## config.mk

```make
export PLATFORM = asap7
export DESIGN_NAME = xor_diff_pipe_flat
export DESIGN_NICKNAME = d
export VERILOG_FILES = /design/src/rtl/xor_diff_pipe_if.sv /design/src/rtl/xor_diff_pipe.sv /design/src/flat_wrapper.sv
export SDC_FILE = /design/constraint.sdc
export NUM_CORES = 1
export LEC_CHECK = 0
export BUFFER_PORTS_ARGS = -buffer_cell BUFx2_ASAP7_75t_R
export CAP_MARGIN = 20
export CORE_ASPECT_RATIO = 0.6
export CORE_MARGIN = 1
export CORE_UTILIZATION = 49
export CORNER = WC
export CTS_BUF_LIST = BUFx8_ASAP7_75t_R
export DETAILED_ROUTE_END_ITERATION = 10
export GPL_TIMING_DRIVEN = 0
export HOLD_SLACK_MARGIN = 10.0
export PLACE_DENSITY_LB_ADDON = 0.1
export SLEW_MARGIN = 10
export SYNTH_ARGS = -nofsm -noshare
export SYNTH_HDL_FRONTEND = slang
export SYNTH_SLANG_ARGS = --single-unit
```

## constraint.sdc

```tcl
# times in ps, capacitances in fF
create_clock -name clk -period 970 [get_ports clk]
set_input_delay 291 -clock clk [delete_from_list [all_inputs] [get_ports clk]]
set_output_delay 291 -clock clk [all_outputs]
set_load 0.5 [all_outputs]
```

## src/rtl/xor_diff_pipe_if.sv

```systemverilog
// Valid/ready bundle for xor_diff_pipe: operand beats in, result beats out.
// The pipe takes the slave view, its source/consumer side takes master.
interface xor_diff_pipe_if #(
    parameter int WIDTH = 3,
    parameter int ACC_W = 16
);
    localparam int ONES_W = $clog2(WIDTH + 1);

    logic              in_valid;
    logic              in_ready;
    logic [WIDTH-1:0]  a;
    logic [WIDTH-1:0]  b;
    logic [1:0]        mode;
    logic              in_last;

    logic              out_valid;
    logic              out_ready;
    logic [WIDTH-1:0]  y;
    logic [ONES_W-1:0] ones;
    logic [ACC_W-1:0]  acc;
    logic              acc_sat;
    logic              out_last;

    modport slave (
        input  in_valid,
        input  a,
        input  b,
        input  mode,
        input  in_last,
        input  out_ready,
        output in_ready,
        output out_valid,
        output y,
        output ones,
        output acc,
        output acc_sat,
        output out_last
    );

    modport master (
        output in_valid,
        output a,
        output b,
        output mode,
        output in_last,
        output out_ready,
        input  in_ready,
        input  out_valid,
        input  y,
        input  ones,
        input  acc,
        input  acc_sat,
        input  out_last
    );
endinterface

```

## src/rtl/xor_diff_pipe.sv

```systemverilog
// Two-stage bitwise combine + popcount pipe with a saturating per-frame
// accumulator; skid-free valid/ready with exactly two beats of buffering.
module xor_diff_pipe #(
    parameter int WIDTH = 3,
    parameter int ACC_W = 16
) (
    input logic            clk,
    input logic            rst_n,
    xor_diff_pipe_if.slave pipe_if
);
    localparam int ONES_W = $clog2(WIDTH + 1);
    localparam int PAD_W  = ACC_W + 1 - ONES_W;

    typedef enum logic [1:0] {
        MODE_XOR  = 2'b00,
        MODE_XNOR = 2'b01,
        MODE_AND  = 2'b10,
        MODE_OR   = 2'b11
    } mode_e;

    logic              s1_valid_q, s1_valid_d;
    logic [WIDTH-1:0]  s1_y_q, s1_y_d;
    logic              s1_last_q, s1_last_d;

    logic              out_valid_q, out_valid_d;
    logic [WIDTH-1:0]  y_q, y_d;
    logic [ONES_W-1:0] ones_q, ones_d;
    logic [ACC_W-1:0]  acc_q, acc_d;
    logic              sat_q, sat_d;
    logic              last_q, last_d;

    logic [ACC_W-1:0]  run_q, run_d;
    logic              run_sat_q, run_sat_d;

    logic              s2_load;
    logic              s1_adv;
    logic              in_rdy;
    logic              accept;
    logic [WIDTH-1:0]  f_y;
    logic [ONES_W-1:0] pop;
    logic [ACC_W:0]    sum;
    logic              ovf;
    logic [ACC_W-1:0]  acc_nx;
    logic              sat_nx;

    assign s2_load = !out_valid_q || pipe_if.out_ready;
    assign s1_adv  = s1_valid_q && s2_load;
    assign in_rdy  = !s1_valid_q || s2_load;
    assign accept  = pipe_if.in_valid && in_rdy;

    always_comb begin
        f_y = '0;
        unique case (mode_e'(pipe_if.mode))
            MODE_XOR:  f_y = pipe_if.a ^ pipe_if.b;
            MODE_XNOR: f_y = ~(pipe_if.a ^ pipe_if.b);
            MODE_AND:  f_y = pipe_if.a & pipe_if.b;
            MODE_OR:   f_y = pipe_if.a | pipe_if.b;
        endcase
    end

    always_comb begin
        pop = '0;
        for (int i = 0; i < WIDTH; i++) begin
            pop = pop + ONES_W'(s1_y_q[i]);
        end
    end

    // One spare bit catches the carry out, then clamp to all-ones.
    assign sum    = {1'b0, run_q} + {{PAD_W{1'b0}}, pop};
    assign ovf    = sum[ACC_W];
    assign acc_nx = ovf ? {ACC_W{1'b1}} : sum[ACC_W-1:0];
    assign sat_nx = run_sat_q || ovf;

    always_comb begin
        s1_valid_d = s1_valid_q;
        s1_y_d     = s1_y_q;
        s1_last_d  = s1_last_q;
        if (accept) begin
            s1_valid_d = 1'b1;
            s1_y_d     = f_y;
            s1_last_d  = pipe_if.in_last;
        end else if (s1_adv) begin
            s1_valid_d = 1'b0;
        end
    end

    always_comb begin
        out_valid_d = s2_load ? s1_valid_q : out_valid_q;
        y_d         = y_q;
        ones_d      = ones_q;
        acc_d       = acc_q;
        sat_d       = sat_q;
        last_d      = last_q;
        run_d       = run_q;
        run_sat_d   = run_sat_q;
        if (s1_adv) begin
            y_d       = s1_y_q;
            ones_d    = pop;
            acc_d     = acc_nx;
            sat_d     = sat_nx;
            last_d    = s1_last_q;
            run_d     = s1_last_q ? '0 : acc_nx;
            run_sat_d = s1_last_q ? 1'b0 : sat_nx;
        end
    end

    always_ff @(posedge clk or negedge rst_n) begin
        if (!rst_n) begin
            s1_valid_q  <= 1'b0;
            s1_y_q      <= '0;
            s1_last_q   <= 1'b0;
            out_valid_q <= 1'b0;
            y_q         <= '0;
            ones_q      <= '0;
            acc_q       <= '0;
            sat_q       <= 1'b0;
            last_q      <= 1'b0;
            run_q       <= '0;
            run_sat_q   <= 1'b0;
        end else begin
            s1_valid_q  <= s1_valid_d;
            s1_y_q      <= s1_y_d;
            s1_last_q   <= s1_last_d;
            out_valid_q <= out_valid_d;
            y_q         <= y_d;
            ones_q      <= ones_d;
            acc_q       <= acc_d;
            sat_q       <= sat_d;
            last_q      <= last_d;
            run_q       <= run_d;
            run_sat_q   <= run_sat_d;
        end
    end

    assign pipe_if.in_ready  = in_rdy;
    assign pipe_if.out_valid = out_valid_q;
    assign pipe_if.y         = y_q;
    assign pipe_if.ones      = ones_q;
    assign pipe_if.acc       = acc_q;
    assign pipe_if.acc_sat   = sat_q;
    assign pipe_if.out_last  = last_q;
endmodule

```

## src/flat_wrapper.sv

```systemverilog
// flat-port wrapper written by rule: the top's interface ports become plain ports
module xor_diff_pipe_flat 
#(
    parameter int WIDTH = 3,
    parameter int ACC_W = 16
)
  (clk, rst_n, pipe_if_in_valid, pipe_if_a, pipe_if_b, pipe_if_mode, pipe_if_in_last, pipe_if_out_ready, pipe_if_in_ready, pipe_if_out_valid, pipe_if_y, pipe_if_ones, pipe_if_acc, pipe_if_acc_sat, pipe_if_out_last);
  xor_diff_pipe_if #(.WIDTH(WIDTH), .ACC_W(ACC_W)) pipe_if_i ();
  input logic clk;
  input logic rst_n;
  input wire logic [$bits(pipe_if_i.in_valid)-1:0] pipe_if_in_valid;
  input wire logic [$bits(pipe_if_i.a)-1:0] pipe_if_a;
  input wire logic [$bits(pipe_if_i.b)-1:0] pipe_if_b;
  input wire logic [$bits(pipe_if_i.mode)-1:0] pipe_if_mode;
  input wire logic [$bits(pipe_if_i.in_last)-1:0] pipe_if_in_last;
  input wire logic [$bits(pipe_if_i.out_ready)-1:0] pipe_if_out_ready;
  output wire logic [$bits(pipe_if_i.in_ready)-1:0] pipe_if_in_ready;
  output wire logic [$bits(pipe_if_i.out_valid)-1:0] pipe_if_out_valid;
  output wire logic [$bits(pipe_if_i.y)-1:0] pipe_if_y;
  output wire logic [$bits(pipe_if_i.ones)-1:0] pipe_if_ones;
  output wire logic [$bits(pipe_if_i.acc)-1:0] pipe_if_acc;
  output wire logic [$bits(pipe_if_i.acc_sat)-1:0] pipe_if_acc_sat;
  output wire logic [$bits(pipe_if_i.out_last)-1:0] pipe_if_out_last;
  assign pipe_if_i.in_valid = pipe_if_in_valid;
  assign pipe_if_i.a = pipe_if_a;
  assign pipe_if_i.b = pipe_if_b;
  assign pipe_if_i.mode = pipe_if_mode;
  assign pipe_if_i.in_last = pipe_if_in_last;
  assign pipe_if_i.out_ready = pipe_if_out_ready;
  assign pipe_if_in_ready = pipe_if_i.in_ready;
  assign pipe_if_out_valid = pipe_if_i.out_valid;
  assign pipe_if_y = pipe_if_i.y;
  assign pipe_if_ones = pipe_if_i.ones;
  assign pipe_if_acc = pipe_if_i.acc;
  assign pipe_if_acc_sat = pipe_if_i.acc_sat;
  assign pipe_if_out_last = pipe_if_i.out_last;
  xor_diff_pipe #(.WIDTH(WIDTH), .ACC_W(ACC_W)) u_core (.clk(clk), .rst_n(rst_n), .pipe_if(pipe_if_i));
endmodule
```

---- Word-level counts from Yosys, hierarchy flattened ----
Cells that the tools add are included.
Widths: inputs -> output; s select.
operators by class
  add/sub/neg operators ................... 3
  multipliers ............................. 0
  divide/modulo/power cells ............... 0
  magnitude comparators ................... 0
  equality and inequality tests ........... 3
  shift operators ......................... 0
  muxes and demuxes ....................... 6
  bitwise gates (word level) .............. 4
  reduce and logical (&&, ||, !) cells .... 9
operators with widths
  kind                count
  $mux 16             2
  $add 16x2->17       1
  $pmux 3 s4          1
  $eq 2x2->1 const B  2
  $and 3x3->3         1
  $logic_or 1x1->1    3
  $mux 1              3
  $not 3->3           1
  $or 3x3->3          1
  $xor 3x3->3         1
  $add 1x1->2         1
  $add 2x1->2         1
  $eq 2x1->1 const B  1
  $logic_and 1x1->1   2
  $logic_not 1->1     2
  $logic_not 2->1     1
  $reduce_bool 2->1   1
storage, ports and cells
  bits in registers ....................... 46
  bits in latches ......................... 0
  memory bits (writable) .................. 0
  ROM bits ................................ 0
  input port bits ......................... 13
  output and inout bits ................... 25
  word-level logic and storage cells ...... 36
  memories ................................ 0

---- Longest topological paths before layout ----
Gate-level depths: netlist of run 1.
  word-level depth ........................ 5
  depth in mapped cells ................... 10
  gate-level depth less buffers ........... 8

---- Worst setup path before layout of run 1 ----
OpenSTA, ideal clock, no wires.
  path type ............................... register to register
  from .................................... register u_core.s1_y_q[1]
  to ...................................... register u_core.run_q[9]
  setup time .............................. 34.7 ps
  arrival ................................. 629.6 ps
  required time ........................... 935.3 ps
  slack ................................... 305.7 ps
  cell stages (with the launch flop) ...... 11
  buffers on the path ..................... 2
  period minus slack after synthesis ...... 664.3 ps
  cell sequence ........................... DFFASRHQNx1 -> FAx1 -> NAND2x1 -> FAx1 -> BUFx8 -> INVx5 -> OR4x2 -> OR4x1 -> BUFx3 -> OAI22x1 -> AO21x1
between the ends
  longest elaborated chain between the ends .. 5
ends and longest elaborated chain
  item                     line                  RTL
  from (decl)              xor_diff_pipe.sv:22   logic [WIDTH-1:0] s1_y_q, s1_y_d;
  from (signal assigned)   xor_diff_pipe.sv:122  s1_y_q <= s1_y_d;
  $add 1x1->2              xor_diff_pipe.sv:64   pop = pop + ONES_W'(s1_y_q[i]);
  $add 2x1->2              xor_diff_pipe.sv:64
  named net u_core.pop[0]  xor_diff_pipe.sv:40   logic [ONES_W-1:0] pop;
  $add 16x2->17            xor_diff_pipe.sv:69   assign sum = {1'b0, run_q} + {{PAD_W{1'b0}}, pop};
  $mux 16                  xor_diff_pipe.sv:71   assign acc_nx = ovf ? {ACC_W{1'b1}} : sum[ACC_W-1:0];
  $mux 16                  xor_diff_pipe.sv:102  run_d = s1_last_q ? '0 : acc_nx;
  to (signal assigned)     xor_diff_pipe.sv:130  run_q <= run_d;
  to (decl)                xor_diff_pipe.sv:32   logic [ACC_W-1:0] run_q, run_d;
The timed path passes the listed nets, and every way through them passes these cells.
A chain may end at the register's enable or synchronous reset.

---- Final worst setup path of run 1 ----
  from .................................... input port pipe_if_out_ready
  to ...................................... output port pipe_if_in_ready
between the ends
  longest elaborated chain between the ends .. 2
ends and longest elaborated chain
  item              line                 RTL
  from (decl)       flat_wrapper.sv:16   input wire logic [$bits(pipe_if_i.out_ready)-1:0] pipe_if_out_ready;
  $logic_or 1x1->1  xor_diff_pipe.sv:46  assign s2_load = !out_valid_q || pipe_if.out_ready;
  $logic_or 1x1->1  xor_diff_pipe.sv:48  assign in_rdy = !s1_valid_q || s2_load;
  to (decl)         flat_wrapper.sv:17   output wire logic [$bits(pipe_if_i.in_ready)-1:0] pipe_if_in_ready;
Every way passes these cells.

==> impl_metrics.toml, run 1 <==
[die]
die_area_um2 = 122.7
die_x_um = 13.65
row_count = 25
io_pins = 38
dieHeight_um = 8.989
floorplan.initialDensity_pct = 50.90
coreArea_um2 = 78.37

[clock_tree]
cts_resized = 0
clockRootBuffer = "BUFx8"
postCtsSetupRepairBufs = 0
cts_hold_buf = 0
clkLatencyLatePin_ps = 70
tritoncts = "built"
numCtsBuffers = 5
clk_path_buf_depth = 2
htree_levels = 2
cts_sinks = 46
clkTransAtPathRegs_ps = 24

[drt]
m3_length_um = 333
drt-total-wl_um = 782
drtPass1Iterations = 4
routedWlPerCell_um = 1.819
drc = 0
wl_m4_um = 109
vias_per_cell = 6.737
vias = 2897
drt_iter0_drc = 152
postRouteAntennaNets = 0
m2Wirelength_um = 316
top_layer = "M5"

[synthesis]
yosys-top-cells-count = "DFFASRHQNx1, INVx1, AO21x1"
yosys.area.top_type = "DFFASRHQNx1"
synth-seq-cells = 46
yosys-top-cells-area = "DFFASRHQNx1, AO21x1, OA21x2, INVx1, AND3x1"
avgSynthCellArea_um2 = 0.1371
yosysMostFrequentCell = "DFFASRHQNx1"
postSynthCellCount = 291
synthArstFlopShare_pct = 100.0
yosys_most_used_dff = "DFFASRHQNx1"
synth_area_um2 = 39.89
ys_types = 38
synth_top_cell_area_share_pct = 43.71
yosysSeqAreaShare_pct = 43.71
synth_warnings = 1

[setup_path]
ff2ff_path_depth = 10
r2r-start = "u_core.s1_y_q[1]"
critical_path.slowest_cell = "OR3x1"
worstPathMaxFanout = 5
cpMostUsedCell = "BUFx2"
max_stage_delay_ps = 46
worstPathRequired_ps = 679
crit_buf_inv = 3
path_cells = "BUFx2, OR3x1, BUFx2, BUFx2"
cp_data_arrival_time_ps = 439
end_kind = "output pin"
reg2reg_slack_ps = 253
crit_type = "input pin to output pin"
start_kind = "input pin"
cp.depth = 4
path_delay_family = "buffers and inverters"
regToRegEndpoint = "u_core.run_q[9]"

[global_route]
grt_max_degree = 47
track_usage_pct = 8.351
grt_pass1_wl_um = 1257
grt_pass1_vias = 2617
overflow = 0

[sta]
hold_violations = 0
maxSlewViolCount = 0
min_period_over_period_pct = 75.26
tightestPinTransition_ps = 220.6
finalClockSkew_ps = 3.482
setup_tns_ps = 0
rsz0062_at_grt = "no"
setup_viol = 0
worst_slack_ps = 240.0
clock.fmax_ghz = 1.370
relSlewSlack_pct = 31.06
period_minus_slack_ps = 730.0

[min_path]
min_path_type = "flip-flop to flip-flop"
hold_path_depth = 1
min_from = "u_core.pipe_if.out_last"
holdPathEnd = "u_core.pipe_if.out_last"

[place]
post-place-ws_ps = 240.6
routabilityCongestion = 0.5178
dp_cells = 422
place_area_um2 = 45.96
port-buffer-count = 36
hpwl_um = 583

[finish]
drive_gt1_share_pct = 32.89
diodes = 0
synthToLayoutAreaGrowth_pct = 18.09
layout.cells.non_filler = 430
fin_util_pct = 60.11
stdcell_area_um2 = 47.11
nets = 394

[run_status]
status = "complete, no violations"

[run]
maxCapViolations = 0

[pwr]
power_density_nw_per_um2 = 2553
total_leakage_power_nw = 503.4
ir_drop_mv = 0.8214
## metal layers
layer / vias to the layer above / global-route usage [%]
M1: 1098 / -
M2: 1580 / 20.63
M3: 193 / 14.16
M4: 26 / 3.896
M5: 0 / 2.507
M6: 0 / 0
M7: - / 0
## cell families after synthesis
group | share of synthesized area, %
adders and majority gates | 2.010
xor gates and xnor gates | 3.253
AOI/OAI and AO/OA | 23.17
DFF | 43.71
and+or+nand+nor | 18.13
other | 0.1096
buffers and inverters | 9.613
## registers in the layout, summed over array words and instances (netlist names), 2 cells and up
signal / cells
u_core.run_q: 16
u_core.pipe_if.acc: 16
u_core.s1_y_q: 3
u_core.pipe_if.ones: 2
u_core.pipe_if.y: 3
## layout by cell type, fill, tap and decap left out, types with 7 or more instances in the layout
| master | netlist | final |
|---|---|---|
| OR3x1 | 11 | 11 |
| NAND2x1 | 12 | 12 |
| AND3x1 | 16 | 16 |
| BUFx2 | 10 | 45 |
| DFFASRHQNx1 | 46 | 46 |
| INVx1 | 44 | 45 |
| TIEHIx1 | 1 | 46 |
| OA21x2 | 21 | 21 |
| AND2x2 | 13 | 13 |
| AOI21x1 | 10 | 10 |
| AO21x1 | 35 | 35 |
| BUFx8 | 1 | 7 |
| XNOR2x2 | 7 | 7 |
## area by class of cell
type | count | area, um2
buffer | 19 | 1.808
sequential | 46 | 17.44
multi-input combinational | 180 | 18.57
fill | 439 | 31.26
timing repair buffer | 36 | 2.639
tie | 46 | 2.012
tap | 50 | 1.458
inverter | 45 | 2.027
clock inverter | 2 | 0.1021
clock buffer | 6 | 1.050
## per-stage QoR
stage                     total power [W]  hold slack [ps]
after floorplan                0.00007991            80.70
after global placement         0.00008966            84.03
after detailed placement       0.00009016            84.15
after CTS                       0.0001208            84.08
after global routing            0.0001249            85.96
final                           0.0001202            83.09
## report_power, final
group          leakage [nW]  internal [W]  switching (W)
combinational           386     0.0000228      0.0000218
sequential             96.5     0.0000400     0.00000424
clock                  20.9     0.0000168      0.0000141
## how the worst max path moves through the flow
stage                            from          endpoint  slack (ps)
floorplan            u_core.s1_y_q[1]   u_core.run_q[9]         306
global placement    pipe_if_out_ready  pipe_if_in_ready         241
detailed placement  pipe_if_out_ready  pipe_if_in_ready         241
CTS                 pipe_if_out_ready  pipe_if_in_ready         240
global route         u_core.s1_y_q[1]   u_core.run_q[9]         223
finish              pipe_if_out_ready  pipe_if_in_ready         240
Note: power is estimated with default switching activity, not from simulation.
==> run 2: changes to the inputs <==
- clock period: 970 -> 700 ps (I/O delays scaled with it)
==> impl_metrics.toml, run 2 (synthesis results as in run 1) <==
[run_status]
status = "complete, no violations"

[die]
floorplan.initialDensity_pct = 50.90
die_x_um = 13.65
io_pins = 38
die_area_um2 = 122.7
row_count = 25
coreArea_um2 = 78.37
dieHeight_um = 8.989

[run]
maxCapViolations = 0

[clock_tree]
tritoncts = "built"
numCtsBuffers = 5
cts_hold_buf = 0
clockRootBuffer = "BUFx8"
cts_sinks = 46
clk_path_buf_depth = 2
htree_levels = 2
clkTransAtPathRegs_ps = 24
clkLatencyLatePin_ps = 70

[setup_path]
end_kind = "flip-flop"
ff2ff_path_depth = 11
start_kind = "flip-flop"
reg2reg_slack_ps = 59
worstPathRequired_ps = 741
worstPathMaxFanout = 10
regToRegEndpoint = "u_core.run_q[9]"
cp_data_arrival_time_ps = 682
crit_type = "flip-flop to flip-flop"
r2r-start = "u_core.s1_y_q[0]"

[finish]
mostFrequentLayoutCells = "BUFx2, DFFASRHQNx1, TIEHIx1, INVx1, AO21x1"
seqCellArea_um2 = 17.44
diodes = 0
drive_gt1_share_pct = 33.25
layout.cells.non_filler = 432
nets = 396
multi_input_comb_area_um2 = 18.57
stdcell_area_um2 = 47.27
synthToLayoutAreaGrowth_pct = 18.49
fill_cells = 440

[drt]
vias_per_cell = 6.745
drt-total-wl_um = 784
vias = 2914
drtPass1Iterations = 4
routedWlPerCell_um = 1.815
drt_iter0_drc = 142
postRouteAntennaNets = 0
drc = 0

[pwr]
combPwrFrac_pct = 38.0
internal_power_w = 0.0001115
pwr-share-seq_pct = 36.5
swShare_pct = 33.41
power_density_nw_per_um2 = 3557
power_frac_clock_pct = 25.6
total_leakage_power_nw = 505.8
power_w = 0.0001682
ir_drop_mv = 1.134
p_sw_w = 0.00005619

[sta]
rsz0062_at_grt = "no"
tightestPinTransition_ps = 223.9
setup_tns_ps = 0
clock.fmax_ghz = 1.560
relSlewSlack_pct = 30.02
worst_slack_ps = 58.88
period_minus_slack_ps = 641.1
finalClockSkew_ps = 3.841
hold_violations = 0
maxSlewViolCount = 0
setup_viol = 0
min_period_over_period_pct = 91.59

[global_route]
track_usage_pct = 8.369
grtUsagem2_pct = 20.63
grt_use_m3_pct = 14.24
use_m4_pct = 3.896
grt_pass1_vias = 2635
busiest_layer = "M2"
overflow = 0
grt_pass1_wl_um = 1261
grt_max_degree = 47

[place]
hpwl_um = 583
port-buffer-count = 36
routabilityCongestion = 0.5178
post-place-ws_ps = -16.77
place_area_um2 = 45.96
dp_cells = 422

[min_path]
min_path_type = "flip-flop to flip-flop"
min_from = "u_core.pipe_if.out_last"
holdPathEnd = "u_core.pipe_if.out_last"
hold_path_depth = 1
[run 2: cell types whose count changed in the layout (fill, tap and decap cells not counted)]
cell	before	now
BUFx3	5	6
BUFx2	45	46
[run 2: how the worst max path moves through the flow]
stage / startpoint / endpoint / slack (ps) / cells past startpoint
after global routing: u_core.s1_y_q[0] / u_core.run_q[9] / 40 / 11
after floorplan: u_core.s1_y_q[1] / u_core.run_q[9] / 36 / 10
after global placement: u_core.s1_y_q[1] / u_core.run_q[9] / -6 / 10
final: u_core.s1_y_q[0] / u_core.run_q[9] / 59 / 11
after detailed placement: u_core.s1_y_q[1] / u_core.pipe_if.acc[9] / -17 / 9
after CTS: u_core.s1_y_q[0] / u_core.pipe_if.acc[9] / 62 / 10
[run 2: cell type report]
type                            instances  share of cell area, %
Multi-Input combinational cell        180                  39.30
Sequential cell                        46                  36.89
Timing Repair Buffer                   38                  5.922
Inverter                               45                  4.287
Tie cell                               46                  4.257
Buffer                                 19                  3.825
Tap cell                               50                  3.085
Clock buffer                            6                  2.221
Clock inverter                          2                 0.2159
[run 2: what timing repair did]
item,in CTS,in global routing
endpoints found under the hold margin,0,0
setup buffers,2,0
setup endpoints to repair,17,0
gates resized for setup,0,0
[run 2: power groups by stage]
stage | registers (W) | clock network [W] | logic (W)
after floorplan | 0.0000616 | 0 | 0.0000489
after global placement | 0.0000623 | 0 | 0.0000618
after detailed placement | 0.0000624 | 0 | 0.0000624
after CTS | 0.0000613 | 0.0000434 | 0.0000641
after global routing | 0.0000619 | 0.0000450 | 0.0000676
final | 0.0000613 | 0.0000430 | 0.0000639
[run 2: metal layers]
layer  part of all wire [%]  wire length, um  vias to the layer above
M7                        0                0                        -
M6                        0                0                        0
M5                      2.7               21                        0
M4                       13              102                       22
M3                       43              335                      183
M2                       41              324                     1607
M1                        -                -                     1102
[run 2: stage by stage]
stage	hold WS, ps	util (%)
after floorplan	80.70	-
after global placement	84.03	58.62
after detailed placement	84.15	58.64
after CTS	84.08	60.32
after global routing	85.96	60.32
final	83.31	60.32
[run 2: worst max-delay path, stage by stage (launching register included)]
cell and delay, ps:
DFFASRHQNx1 117, FAx1 81, BUFx3 40, NAND2x1 19
FAx1 38, BUFx8 56, INVx5 14, OR4x2 90
OR4x1 60, BUFx3 40, OAI22x1 23, AO21x1 32
